**src/rtl/sid_cmd_router_pkg.sv**
```systemverilog
// sid_pkg: shared types for the SID command router.
// Holds the SID bus address width, the chip-count ceiling, the queued write
// record and the header/data parser state encoding.
package sid_pkg;

    localparam int SID_ADDR_W    = 5;
    localparam int SID_MAX_CHIPS = 8;

    // One queued register write: target chip, register address, write data.
    typedef struct packed {
        logic [2:0]            chip;
        logic [SID_ADDR_W-1:0] addr;
        logic [7:0]            data;
    } sid_wr_t;

    // HDR waits for {chip, addr}; DATA waits for the write data byte.
    typedef enum logic {
        HDR  = 1'b0,
        DATA = 1'b1
    } parser_state_t;

endpackage

```
**src/rtl/sid_cmd_router_wr_fifo.sv**
```systemverilog
// sid_wr_fifo: synchronous write queue of sid_wr_t records.
// No fall-through: an entry written in cycle T is visible on rdata from T+1.
// level counts 0..DEPTH inclusive; push when full and pop when empty are ignored.
module sid_wr_fifo
    import sid_pkg::*;
#(
    parameter int DEPTH = 16
) (
    input  logic                   clk,
    input  logic                   rst,
    input  logic                   push,
    input  logic                   pop,
    input  sid_wr_t                wdata,
    output sid_wr_t                rdata,
    output logic                   full,
    output logic                   empty,
    output logic [$clog2(DEPTH):0] level
);

    localparam int PTR_W = $clog2(DEPTH);

    sid_wr_t          mem [DEPTH];
    logic [PTR_W-1:0] wr_ptr_reg;
    logic [PTR_W-1:0] rd_ptr_reg;
    logic [PTR_W:0]   level_reg;
    logic             do_push;
    logic             do_pop;

    assign full    = (level_reg == (PTR_W+1)'(DEPTH));
    assign empty   = (level_reg == '0);
    assign do_push = push && !full;
    assign do_pop  = pop && !empty;
    assign level   = level_reg;
    assign rdata   = mem[rd_ptr_reg];

    // Storage array: written only, never reset (contents are don't-care when empty).
    always_ff @(posedge clk) begin
        if (do_push) begin
            mem[wr_ptr_reg] <= wdata;
        end
    end

    // Pointers wrap naturally because DEPTH is a power of two; level tracks occupancy.
    always_ff @(posedge clk or posedge rst) begin
        if (rst) begin
            wr_ptr_reg <= '0;
            rd_ptr_reg <= '0;
            level_reg  <= '0;
        end else begin
            if (do_push) begin
                wr_ptr_reg <= wr_ptr_reg + PTR_W'(1);
            end
            if (do_pop) begin
                rd_ptr_reg <= rd_ptr_reg + PTR_W'(1);
            end
            case ({do_push, do_pop})
                2'b10:   level_reg <= level_reg + (PTR_W+1)'(1);
                2'b01:   level_reg <= level_reg - (PTR_W+1)'(1);
                default: level_reg <= level_reg;
            endcase
        end
    end

endmodule

```
**src/rtl/sid_cmd_router.sv**
```systemverilog
// sid_cmd_router: decodes a {chip,addr} header byte plus a data byte into
// queued SID register writes, issuing at most one write per clk_en period.
// Optional build macro SID_CMD_TIMEOUT_EN: when defined, a DATA-state idle
// counter abandons a frame after TIMEOUT_CYCLES cycles and pulses err_timeout;
// when undefined the parser waits indefinitely and err_timeout stays 0.
module sid_cmd_router
    import sid_pkg::*;
#(
    parameter int N_CHIPS        = 2,
    parameter int FIFO_DEPTH     = 16,
    parameter int TIMEOUT_CYCLES = 50000
) (
    input  logic                        clk,
    input  logic                        rst,
    input  logic                        clk_en,
    input  logic [7:0]                  in_tdata,
    input  logic                        in_tvalid,
    output logic                        in_tready,
    output logic [SID_ADDR_W-1:0]       bus_addr,
    output logic [7:0]                  bus_data,
    output logic [N_CHIPS-1:0]          bus_cs_n,
    output logic [$clog2(FIFO_DEPTH):0] fifo_level,
    output logic                        err_hdr,
    output logic                        err_timeout
);

    localparam logic [3:0] N_CHIPS_L = 4'(N_CHIPS);

    parser_state_t         state_reg;
    logic [2:0]            chip_reg;
    logic [SID_ADDR_W-1:0] addr_reg;
    logic                  err_hdr_reg;
    logic                  err_timeout_reg;
    logic [SID_ADDR_W-1:0] bus_addr_reg;
    logic [7:0]            bus_data_reg;
    logic [N_CHIPS-1:0]    bus_cs_n_reg;
    logic [N_CHIPS-1:0]    sel_n;
    logic                  fifo_full;
    logic                  fifo_empty;
    logic                  accept;
    logic                  push;
    logic                  pop;
    logic                  hdr_ok;
    logic                  timeout_hit;
    sid_wr_t               push_wr;
    sid_wr_t               head_wr;

    // Only TIMEOUT_CYCLES >= 1 is meaningful; the range test keeps the parameter referenced in every build.
    if (TIMEOUT_CYCLES < 1) begin : g_tmo_out_of_range
    end

    assign in_tready = !fifo_full;
    assign accept    = in_tvalid && in_tready;
    assign hdr_ok    = ({1'b0, in_tdata[7:5]} < N_CHIPS_L);
    assign push      = accept && (state_reg == DATA);
    assign pop       = clk_en && !fifo_empty;
    assign push_wr   = {chip_reg, addr_reg, in_tdata};

`ifdef SID_CMD_TIMEOUT_EN
    localparam int TMR_W = $clog2(TIMEOUT_CYCLES + 1);
    localparam logic [TMR_W-1:0] TMR_LAST = TMR_W'(TIMEOUT_CYCLES - 1);
    logic [TMR_W-1:0] tmr_reg;
    assign timeout_hit = (tmr_reg == TMR_LAST);
`else
    assign timeout_hit = 1'b0;
`endif

    // Active-low select for the chip at the head of the queue.
    for (genvar gi = 0; gi < N_CHIPS; gi++) begin : g_sel
        assign sel_n[gi] = (head_wr.chip != 3'(gi));
    end

    sid_wr_fifo #(
        .DEPTH (FIFO_DEPTH)
    ) u_fifo (
        .clk   (clk),
        .rst   (rst),
        .push  (push),
        .pop   (pop),
        .wdata (push_wr),
        .rdata (head_wr),
        .full  (fifo_full),
        .empty (fifo_empty),
        .level (fifo_level)
    );

    // Header/data parser with registered error pulses and optional idle timeout.
    always_ff @(posedge clk or posedge rst) begin
        if (rst) begin
            state_reg       <= HDR;
            chip_reg        <= '0;
            addr_reg        <= '0;
            err_hdr_reg     <= 1'b0;
            err_timeout_reg <= 1'b0;
`ifdef SID_CMD_TIMEOUT_EN
            tmr_reg         <= '0;
`endif
        end else begin
            err_hdr_reg     <= 1'b0;
            err_timeout_reg <= 1'b0;
            case (state_reg)
                HDR: begin
                    if (accept) begin
                        if (hdr_ok) begin
                            chip_reg  <= in_tdata[7:5];
                            addr_reg  <= in_tdata[4:0];
                            state_reg <= DATA;
                        end else begin
                            err_hdr_reg <= 1'b1;
                        end
                    end
`ifdef SID_CMD_TIMEOUT_EN
                    tmr_reg <= '0;
`endif
                end
                DATA: begin
                    if (accept) begin
                        state_reg <= HDR;
                    end else if (timeout_hit) begin
                        state_reg       <= HDR;
                        err_timeout_reg <= 1'b1;
                    end
`ifdef SID_CMD_TIMEOUT_EN
                    tmr_reg <= (accept || timeout_hit) ? '0 : tmr_reg + TMR_W'(1);
`endif
                end
                default: state_reg <= HDR;
            endcase
        end
    end

    // Bus issue: one queued write per clk_en; outputs hold between strobes.
    always_ff @(posedge clk or posedge rst) begin
        if (rst) begin
            bus_addr_reg <= '0;
            bus_data_reg <= '0;
            bus_cs_n_reg <= '1;
        end else if (clk_en) begin
            if (!fifo_empty) begin
                bus_addr_reg <= head_wr.addr;
                bus_data_reg <= head_wr.data;
                bus_cs_n_reg <= sel_n;
            end else begin
                bus_cs_n_reg <= '1;
            end
        end
    end

    assign bus_addr    = bus_addr_reg;
    assign bus_data    = bus_data_reg;
    assign bus_cs_n    = bus_cs_n_reg;
    assign err_hdr     = err_hdr_reg;
    assign err_timeout = err_timeout_reg;

endmodule
```
**config.mk**
```make
export PLATFORM = asap7
export DESIGN_NAME = sid_cmd_router
export DESIGN_NICKNAME = d
export VERILOG_FILES = /design/src/rtl/sid_cmd_router_pkg.sv /design/src/rtl/sid_cmd_router_wr_fifo.sv /design/src/rtl/sid_cmd_router.sv
export SDC_FILE = /design/constraint.sdc
export NUM_CORES = 1
export LEC_CHECK = 0
export ABC_CLOCK_PERIOD_IN_PS = 500
export BUFFER_PORTS_ARGS = -buffer_cell BUFx2_ASAP7_75t_R
export CAP_MARGIN = 10
export CORE_MARGIN = 0.5
export CORE_UTILIZATION = 45
export CORNER = BC
export CTS_BUF_LIST = BUFx8_ASAP7_75t_R
export CTS_CLUSTER_DIAMETER = 10
export DETAILED_ROUTE_END_ITERATION = 8
export SLEW_MARGIN = 15
export SYNTH_ARGS = -nofsm -noshare
export SYNTH_HDL_FRONTEND = slang
export SYNTH_SLANG_ARGS = --single-unit
export TNS_END_PERCENT = 5
```
**constraint.sdc**
```tcl
# times in ps, capacitances in fF
create_clock -name clk -period 500 [get_ports clk]
set_clock_uncertainty 20 [all_clocks]
set_input_delay 25 -clock clk [delete_from_list [all_inputs] [get_ports clk]]
set_output_delay 25 -clock clk [all_outputs]
set_load 0.5 [all_outputs]
```
Yosys cells after proc, flatten, opt, wreduce, memory -nomap -nowiden
Memories as Yosys holds them, arrays and structs flattened.
Index checks and enable logic that the tools add are counted.
W data, S select, Z words.

storage, ports and cells
  bits in registers = 38
  output and inout bits = 23
  input bits = 12
  logic and storage cells = 45
  bits in writable memories = 256
  memories kept = 1

memories
  memory      depth  width  rd ports  clocked after Yosys merged registers in  wr ports  line                          RTL
  u_fifo.mem  16     16     1         0                                        1         sid_cmd_router_wr_fifo.sv:22  sid_wr_t mem [DEPTH];

cells by class
  mux-type cells = 11
  bitwise gates (word level) = 2
  add/subtract/negate cells = 4
  reduce and logical (&&, ||, !) cells = 12
  order comparisons = 1
  eq/ne operators = 4

operators with widths
  operator               count
  $pmux W5 S2            1
  $add A4 B1 Y4 const B  2
  $mux W1                8
  $add A5 B1 Y5 const B  1
  $eq A5 B5 Y1 const B   1
  $logic_and A1 B1 Y1    5
  $logic_not A5 Y1       1
  $sub A5 B1 Y5 const B  1
  $lt A3 B2 Y1 const B   1
  $ne A3 B1 Y1 const B   1
  $reduce_and A3 Y1      1
  $reduce_bool A3 Y1     1
  $eq A2 B1 Y1 const B   1
  $eq A2 B2 Y1 const B   1
  $logic_not A1 Y1       2
  $mux W2                1
  $not A1 Y1             2
  $pmux W1 S2            1
  $reduce_and A2 Y1      1
  $reduce_bool A2 Y1     1

Depth between registers and ports, before layout
Gate-level depths: netlist (run 1).

  depth after elaboration = 7
  depth in mapped cells = 9
  gate-level depth less buffers = 9

Cells and area by module
Synthesis (run 1) repeated with hierarchy kept, for this count alone.

unflattened totals
  cell total of the unflattened synthesis = 1705
  area total of the unflattened synthesis = 205.374 sq um

by module, submodules not included
  module          times used  cells each  sequential area each (sq um)  area each (sq um)
  sid_wr_fifo     1           1591        79.578                        188.767
  sid_cmd_router  1           114         9.477                         16.607

Worst setup path after synthesis (run 1)
No wires, ideal clock.

  path type = register -> register
  from = register u_fifo.level_reg[3], in the netlist u_fifo.level[3]
  to = register u_fifo.level_reg[3], in the netlist u_fifo.level[3]
  buffers on the path = 0
  path slack = 229.8 ps
  stages on the path, launching flop included = 10
  data arrival time = 235.5 ps
  period minus slack after synthesis = 270.2 ps
  required time = 465.3 ps
  setup time = 14.7 ps
  cell sequence = DFFASRHQNx1 -> AND4x2 -> AO211x2 -> AND2x2 -> FAx1 -> INVx1 -> FAx1 -> AND3x1 -> AO21x1 -> XNOR2x2

on the way
  word-level cells in the longest chain between the ends = 7
  elaborated cells between the ends (all ways) = 15
  those cells by class = add/sub (2); eq/ne (3); mux (1); reduce/logical (9)

ends and longest elaborated chain
  item                                               line                                                RTL
  start, declared                                    sid_cmd_router_wr_fifo.sv:25                        logic [PTR_W:0] level_reg;
  start signal, assigned                             sid_cmd_router_wr_fifo.sv:57                        2'b10: level_reg <= level_reg + (PTR_W+1)'(1);
  start signal, assigned                             sid_cmd_router_wr_fifo.sv:58                        2'b01: level_reg <= level_reg - (PTR_W+1)'(1);
  start signal, assigned                             sid_cmd_router_wr_fifo.sv:59                        default: level_reg <= level_reg;
  $eq A5 B5 Y1                                       sid_cmd_router_wr_fifo.sv:29                        assign full = (level_reg == (PTR_W+1)'(DEPTH));
  $logic_not A1 Y1                                   sid_cmd_router_wr_fifo.sv:31, sid_cmd_router.sv:52
  $logic_and A1 B1 Y1                                sid_cmd_router.sv:53                                assign accept = in_tvalid && in_tready;
  $logic_and A1 B1 Y1                                sid_cmd_router.sv:55                                assign push = accept && (state_reg == DATA);
  $logic_and A1 B1 Y1                                sid_cmd_router_wr_fifo.sv:31                        assign do_push = push && !full;
  $eq A2 B1 Y1 or $eq A2 B2 Y1 (tied branches)       sid_cmd_router_wr_fifo.sv:56                        case ({do_push, do_pop})
  $pmux W5 S2 or $reduce_bool A2 Y1 (tied branches)  n/a

Several ways; a longest one is shown, not always the timed one.
A chain may end at the register's enable or synchronous reset.

Worst setup path in the final report (run 1)
  from = register u_fifo.level_reg[3], in the netlist u_fifo.level[3]
  to = memory u_fifo.mem[10][5] (netlist name)

on the way
  word-level cells in the longest chain between the ends = 7

ends and longest elaborated chain
  item                             line                                                RTL
  $eq A5 B5 Y1 *                   sid_cmd_router_wr_fifo.sv:29
  $logic_not A1 Y1 *               sid_cmd_router_wr_fifo.sv:31, sid_cmd_router.sv:52
  $logic_and A1 B1 Y1              sid_cmd_router.sv:53
  $logic_and A1 B1 Y1              sid_cmd_router.sv:55
  $logic_and A1 B1 Y1 *            sid_cmd_router_wr_fifo.sv:31
  $mux W1 *                        sid_cmd_router_wr_fifo.sv:38                        if (do_push) begin
  $mux W1 (implied by the code) *  sid_cmd_router_wr_fifo.sv:39                        mem[wr_ptr_reg] <= wdata;
  end, declared                    sid_cmd_router_wr_fifo.sv:22

Every way passes the cells marked *; elsewhere a longest branch is shown, timed or not.

==> impl_metrics.ini, run 1 <==
[setup_path]
r2r-start = u_fifo.level[3]
arrival_ps = 423
path_buf_inv = 0
reg2reg_depth = 5
rr_endpoint = u_fifo.mem[10][5]
cp_data_required_time_ps = 533
r2r_slack_ps = 109
worstSetupPathDepth = 5
crit_path_end = u_fifo.mem[10][5]
start_kind = register
cp_max_fo = 44
slowest_delay_ps = 80
cp_top_family = simple AND/OR/NAND/NOR gates
endpoint_kind = register
worst-setup-path-type = register to register
crit_start = u_fifo.level[3]
cp_slowest_cell = NAND2x2
path_cells = AND4x2 -> AOI211x1 -> AND3x2 -> NAND2x2 -> OA21x2

[sta]
slew_headroom_pct = 31.4
tightest_slew_ps = 220
fmax_mhz = 2560
finalCritPeriodShare_pct = 78.2
hold_viol_final = 0
setup_viol = 0
period_needed_ps = 391
whs_ps = 3.55
fin_ws_ps = 109
rsz0062_at_grt = false
final_max_slew_viol_count = 0
setup_tns_ps = 0

[global_routing]
grt_pass1_vias = 11900
grt_pass1_wl_um = 6790
grt_max_degree = 83
grt-ovfl-total = 0
track_usage_pct = 11.2

[power]
p_leak_nw = 133
p_switching_mw = 1.44
swShare_pct = 33.3
p_total_mw = 4.33
p_per_area_mw_per_mm2 = 20400
clkPwrFrac_pct = 16.6
pwr-share-seq_pct = 42.6
combinationalPowerShare_pct = 40.9
ir_worst_vdd_uv = 7430
intPower_mw = 2.89

[placed_design]
port_buffers = 33
dp.cells = 1644
preCtsSetupSlack_ps = 119
place_area_um2 = 201
place.gp.congestion = 0.548
dp_hpwl_um = 2670

[clocking]
path_clk_slew_ps = 12
clock-sinks = 294
h-tree-depth = 2
cts_root_buffer = BUFx8
clk_latency_ps = 62
clk_path_buf_depth = 3
cts_tree = done
numCtsBuffers = 36

[routing]
wirelength_um = 4510
route.detailed.drc = 0
m3_length_um = 2100
via_per_inst = 7.77
first_iter_violations = 319
wl_per_cell_um = 2.58
drtPass1Iterations = 4
vias = 13600
wl_m4_um = 375
ant_nets = 0
wl_m2_um = 1950

[cells_and_area]
final_cell_mix = DFFHQNx1, NAND2x1, INVx1, OA21x2, AND3x1
final_common_cell = DFFHQNx1
design_area_um2 = 212
final_layout_size_suffix_gt1_share_pct = 29.9
final_cell_count_no_fill = 1748
nNetsFinal = 1584
final_core_util_pct = 47.7
largest_reg_flops = 256
num-fill-cells = 2289
n_antenna_cell = 0
syn2layout_area_growth_pct = 4.81

[floorplanning]
rows = 78
start_util_pct = 45.5
fp.dieW_um = 22.2
design.core.area_um2 = 445
dieArea_um2 = 493
die_h_um = 22.2
io_pins = 35

[synth]
synth_top_area_cell = DFFHQNx1
syn_inst = 1545
avgSynthCellArea_um2 = 0.131
netlist_area_um2 = 202
ys.warnings.count = 1
synth_cell_types = 35
ys_seq_area_share_pct = 44.0
ys_ff_latch = 294
yosys-top-cells-area = DFFHQNx1, NAND2x1, OA21x2, DFFASRHQNx1, OA211x2
yosysTopAreaCellShare_pct = 36.9

[worst_hold_path]
hold_path_class = input port to asynchronous set/reset pin

[run]
maxCapViolations = 0

[outcome]
status = finished, final reports clean
cell type report:
| class | count | area (um^2) | share of cell area (%) |
|---|---|---|---|
| inverters | 148 | 6.49 | 3.06 |
| clock buffers | 43 | 7.52 | 3.55 |
| tie cells | 39 | 1.71 | 0.805 |
| repair buffers | 88 | 6.75 | 3.18 |
| well taps | 156 | 4.55 | 2.15 |
| clock inverters | 17 | 0.773 | 0.364 |
| multi-input cells | 963 | 95.2 | 44.9 |
| flip-flops and latches | 294 | 89.1 | 42.0 |
logic make-up (layout without fill, tap and decap cells):
family | after synthesis | count (layout) | synth area share, %
AO/OA/AOI/OAI | 452 | 452 | 23.9
XOR/XNOR | 10 | 10 | 0.793
adder cells (fa/ha/maj) | 2 | 2 | 0.202
buffers and inverters | 286 | 296 | 8.89
flip-flops | 294 | 294 | 44.0
other | 2 | 39 | 0.0432
AND/OR/NAND/NOR | 499 | 499 | 22.1
worst min path at each step:
stage	end	slack, ps
final	bus_addr[1]	4
after detailed placement	u_fifo.mem[10][13]	15
after global placement	u_fifo.mem[10][13]	15
after global routing	err_hdr	2
after CTS	err_hdr	2
after floorplan	u_fifo.mem[0][0]	9
worst reg2reg max path, stage by stage (launching register included):
cell and delay (ps):
DFFASRHQNx1 53, AND4x2 39, AOI211x1 53, AND3x2 74, NAND2x2 99, OA21x2 45
power by group through the flow:
stage	registers [mW]	clock network, mW	logic, mW
after floorplan	1.79	0	1.64
after global placement	1.87	0	1.74
after detailed placement	1.87	0	1.75
after CTS	1.84	0.723	1.77
after global routing	1.86	0.754	1.85
final	1.84	0.716	1.77
per-layer routing:
| metal | GRT usage (%) | up-vias | share of wire [%] |
|---|---|---|---|
| M7 | 0 | - | 0 |
| M6 | 0 | 0 | 0 |
| M5 | 2.19 | 0 | 2.0 |
| M4 | 2.07 | 73 | 8.3 |
| M3 | 21.9 | 592 | 46 |
| M2 | 28.5 | 7728 | 43 |
| M1 | - | 5184 | - |
synth_stat cells (all sizes together):
library cell and count:
AND2 25, AND3 134, AND4 9, AO21 77, AO211 1, AO32 1, AOI21 91, AOI211 1
AOI22 2, BUF 138, DFFASRHQN 38, DFFHQN 256, FA 2, INV 148, NAND2 223, NOR2 20
OA21 162, OA211 115, OAI21 2, OR2 10, OR3 71, OR4 7, TIEHI 1, TIELO 1
XNOR2 10
timing repair:
| item | CTS | global route |
|---|---|---|
| setup buffers | 0 | 0 |
| endpoints found under the setup margin | 0 | 0 |
| resized for setup | 0 | 0 |
| endpoints found under the hold margin | 178 | 0 |
| hold buffers | 44 | 0 |
(Power assumes the default switching activity.)
==> run 2: changes to the inputs <==
ABC_CLOCK_PERIOD_IN_PS = 345   (was 500)
PLACE_DENSITY = 0.65   (was unset)
clock period = 345 ps   (was 500 ps; I/O delays follow)
==> run 2 against run 1 <==
Net effect: flip-flop and latch count is the same; final cell count grew 1.1%; cell area grew 0.81%; register-to-register slack lost 78 ps; hold slack gained 2.2 ps; utilization grew 0.39 points; critical path depth grew 2; maximum frequency grew 24%; wire length shrank 1.7%.
==> impl_metrics.ini, run 2 (synthesis results as in run 1) <==
[sta]
hold_viol_final = 0
slew_headroom_pct = 45.3
setup_tns_ps = 0
fin_ws_ps = 30.8
rsz0062_at_grt = false
fmax_mhz = 3180
tightest_slew_ps = 175
period_needed_ps = 314
finalCritPeriodShare_pct = 91.1
whs_ps = 5.77
setup_viol = 0
final_max_slew_viol_count = 0

[clocking]
clk_path_buf_depth = 3
cts_resized = 0
cts_root_buffer = BUFx8
clk_latency_ps = 64
cts_setup_buffers = 0
path_clk_slew_ps = 12
hold_buffers = 47
cts_tree = done
clock-sinks = 294
h-tree-depth = 2
numCtsBuffers = 36

[setup_path]
cp_data_required_time_ps = 373
worst-setup-path-type = register to register
cp_slowest_cell = DFFASRHQNx1
cp_max_fo = 107
start_kind = register
path_buf_inv = 1
path_cells = BUFx24 -> NAND2x1 -> OA211x2 -> OR3x1 -> AND3x1 -> OR3x1 -> OA21x2
critPathMostFrequentCell = OR3x1
arrival_ps = 342
cp_top_family = simple AND/OR/NAND/NOR gates
endpoint_kind = register
slowest_delay_ps = 64

[cells_and_area]
final_layout_size_suffix_gt1_share_pct = 30.6
nNetsFinal = 1608
largest_reg_flops = 256
n_antenna_cell = 0
syn2layout_area_growth_pct = 5.66
multi_input_area_um2 = 95.2
seqCellArea_um2 = 89.1
num-fill-cells = 2241
final_common_cell = DFFHQNx1
final_cell_mix = DFFHQNx1, NAND2x1, INVx1

[power]
p_per_area_mw_per_mm2 = 29200
pwr-share-seq_pct = 42.6
swShare_pct = 33.5
p_switching_mw = 2.09
intPower_mw = 4.15
clkPwrFrac_pct = 15.4
p_leak_nw = 136
combinationalPowerShare_pct = 42.0
p_total_mw = 6.24
ir_worst_vdd_uv = 9390

[floorplanning]
design.core.area_um2 = 445
start_util_pct = 45.5
rows = 78
die_h_um = 22.2
io_pins = 35
dieArea_um2 = 493
fp.dieW_um = 22.2

[placed_design]
place.gp.congestion = 0.546
dp_hpwl_um = 2740
port_buffers = 33
preCtsSetupSlack_ps = 54.8

[global_routing]
track_usage_pct = 10.9
grt-ovfl-total = 0
grt_max_degree = 108
grt_pass1_wl_um = 6720
grt_pass1_vias = 12200

[routing]
vias = 13800
route.detailed.drc = 0
via_per_inst = 7.80
wirelength_um = 4430
wl_per_cell_um = 2.51
ant_nets = 0
first_iter_violations = 315
drtPass1Iterations = 4

[outcome]
status = finished, final reports clean

[worst_hold_path]
hold_path_class = input port to register

[run]
maxCapViolations = 0
[run 2: cell types whose count changed in the layout (fill, tap and decap cells not counted), sizes merged]
| cell | delta |
|---|---|
| BUF | +19 |
| INV | +1 |
[run 2: power groups by stage]
stage / Sequential (mW) / Clock (mW) / Combinational, mW
after floorplan: 2.59 / 0 / 2.38
after global placement: 2.70 / 0 / 2.56
after detailed placement: 2.70 / 0 / 2.58
after CTS: 2.66 / 0.970 / 2.61
after global routing: 2.69 / 1.01 / 2.73
final: 2.66 / 0.964 / 2.62
[run 2: worst reg2reg max path, stage by stage, from the launching register on]
cell and delay (ps):
DFFASRHQNx1 64, BUFx24 35, NAND2x1 86, OA211x2 24
OR3x1 14, AND3x1 22, OR3x1 17, OA21x2 17
[run 2: stage by stage]
stage	std cells	instance area, um^2	utilization [%]
after floorplan	1582	204	-
after global placement	1665	203	45.6
after detailed placement	1665	203	45.6
after CTS	1768	214	48.1
after global routing	1768	214	48.1
final	1768	214	48.1
[run 2: cell type report]
class / instances / area share (%)
multi-input combinational: 963 / 44.5
sequential: 294 / 41.7
tie: 39 / 0.798
timing repair buffer: 112 / 4.37
inverter: 148 / 3.04
clock inverter: 18 / 0.368
clock buffer: 38 / 3.11
tap: 156 / 2.13
[run 2: routing by layer]
metal / vias to the layer above / GRT usage (%) / wire, um
M7: - / 0 / 0
M6: 0 / 0 / 0
M5: 0 / 1.51 / 62
M4: 67 / 2.28 / 392
M3: 713 / 22.4 / 2170
M2: 7788 / 27.1 / 1810
M1: 5228 / - / -
[run 2: path summary, 6_finish.rpt]
path,depth (start not counted),endpoint,start,slack (ps)
worst min-delay path,5,addr_reg[3],in_tdata[3],6
worst max-delay path,7,bus_data[2],u_fifo.rd_ptr_reg[0],31
min in group asynchronous,8,u_fifo.wr_ptr_reg[0],rst,16
max in group asynchronous,8,chip_reg[0],rst,251
worst max register to register,7,bus_data[2],u_fifo.rd_ptr_reg[0],31
worst min register to register,1,u_fifo.mem[10][13],u_fifo.mem[10][13],15
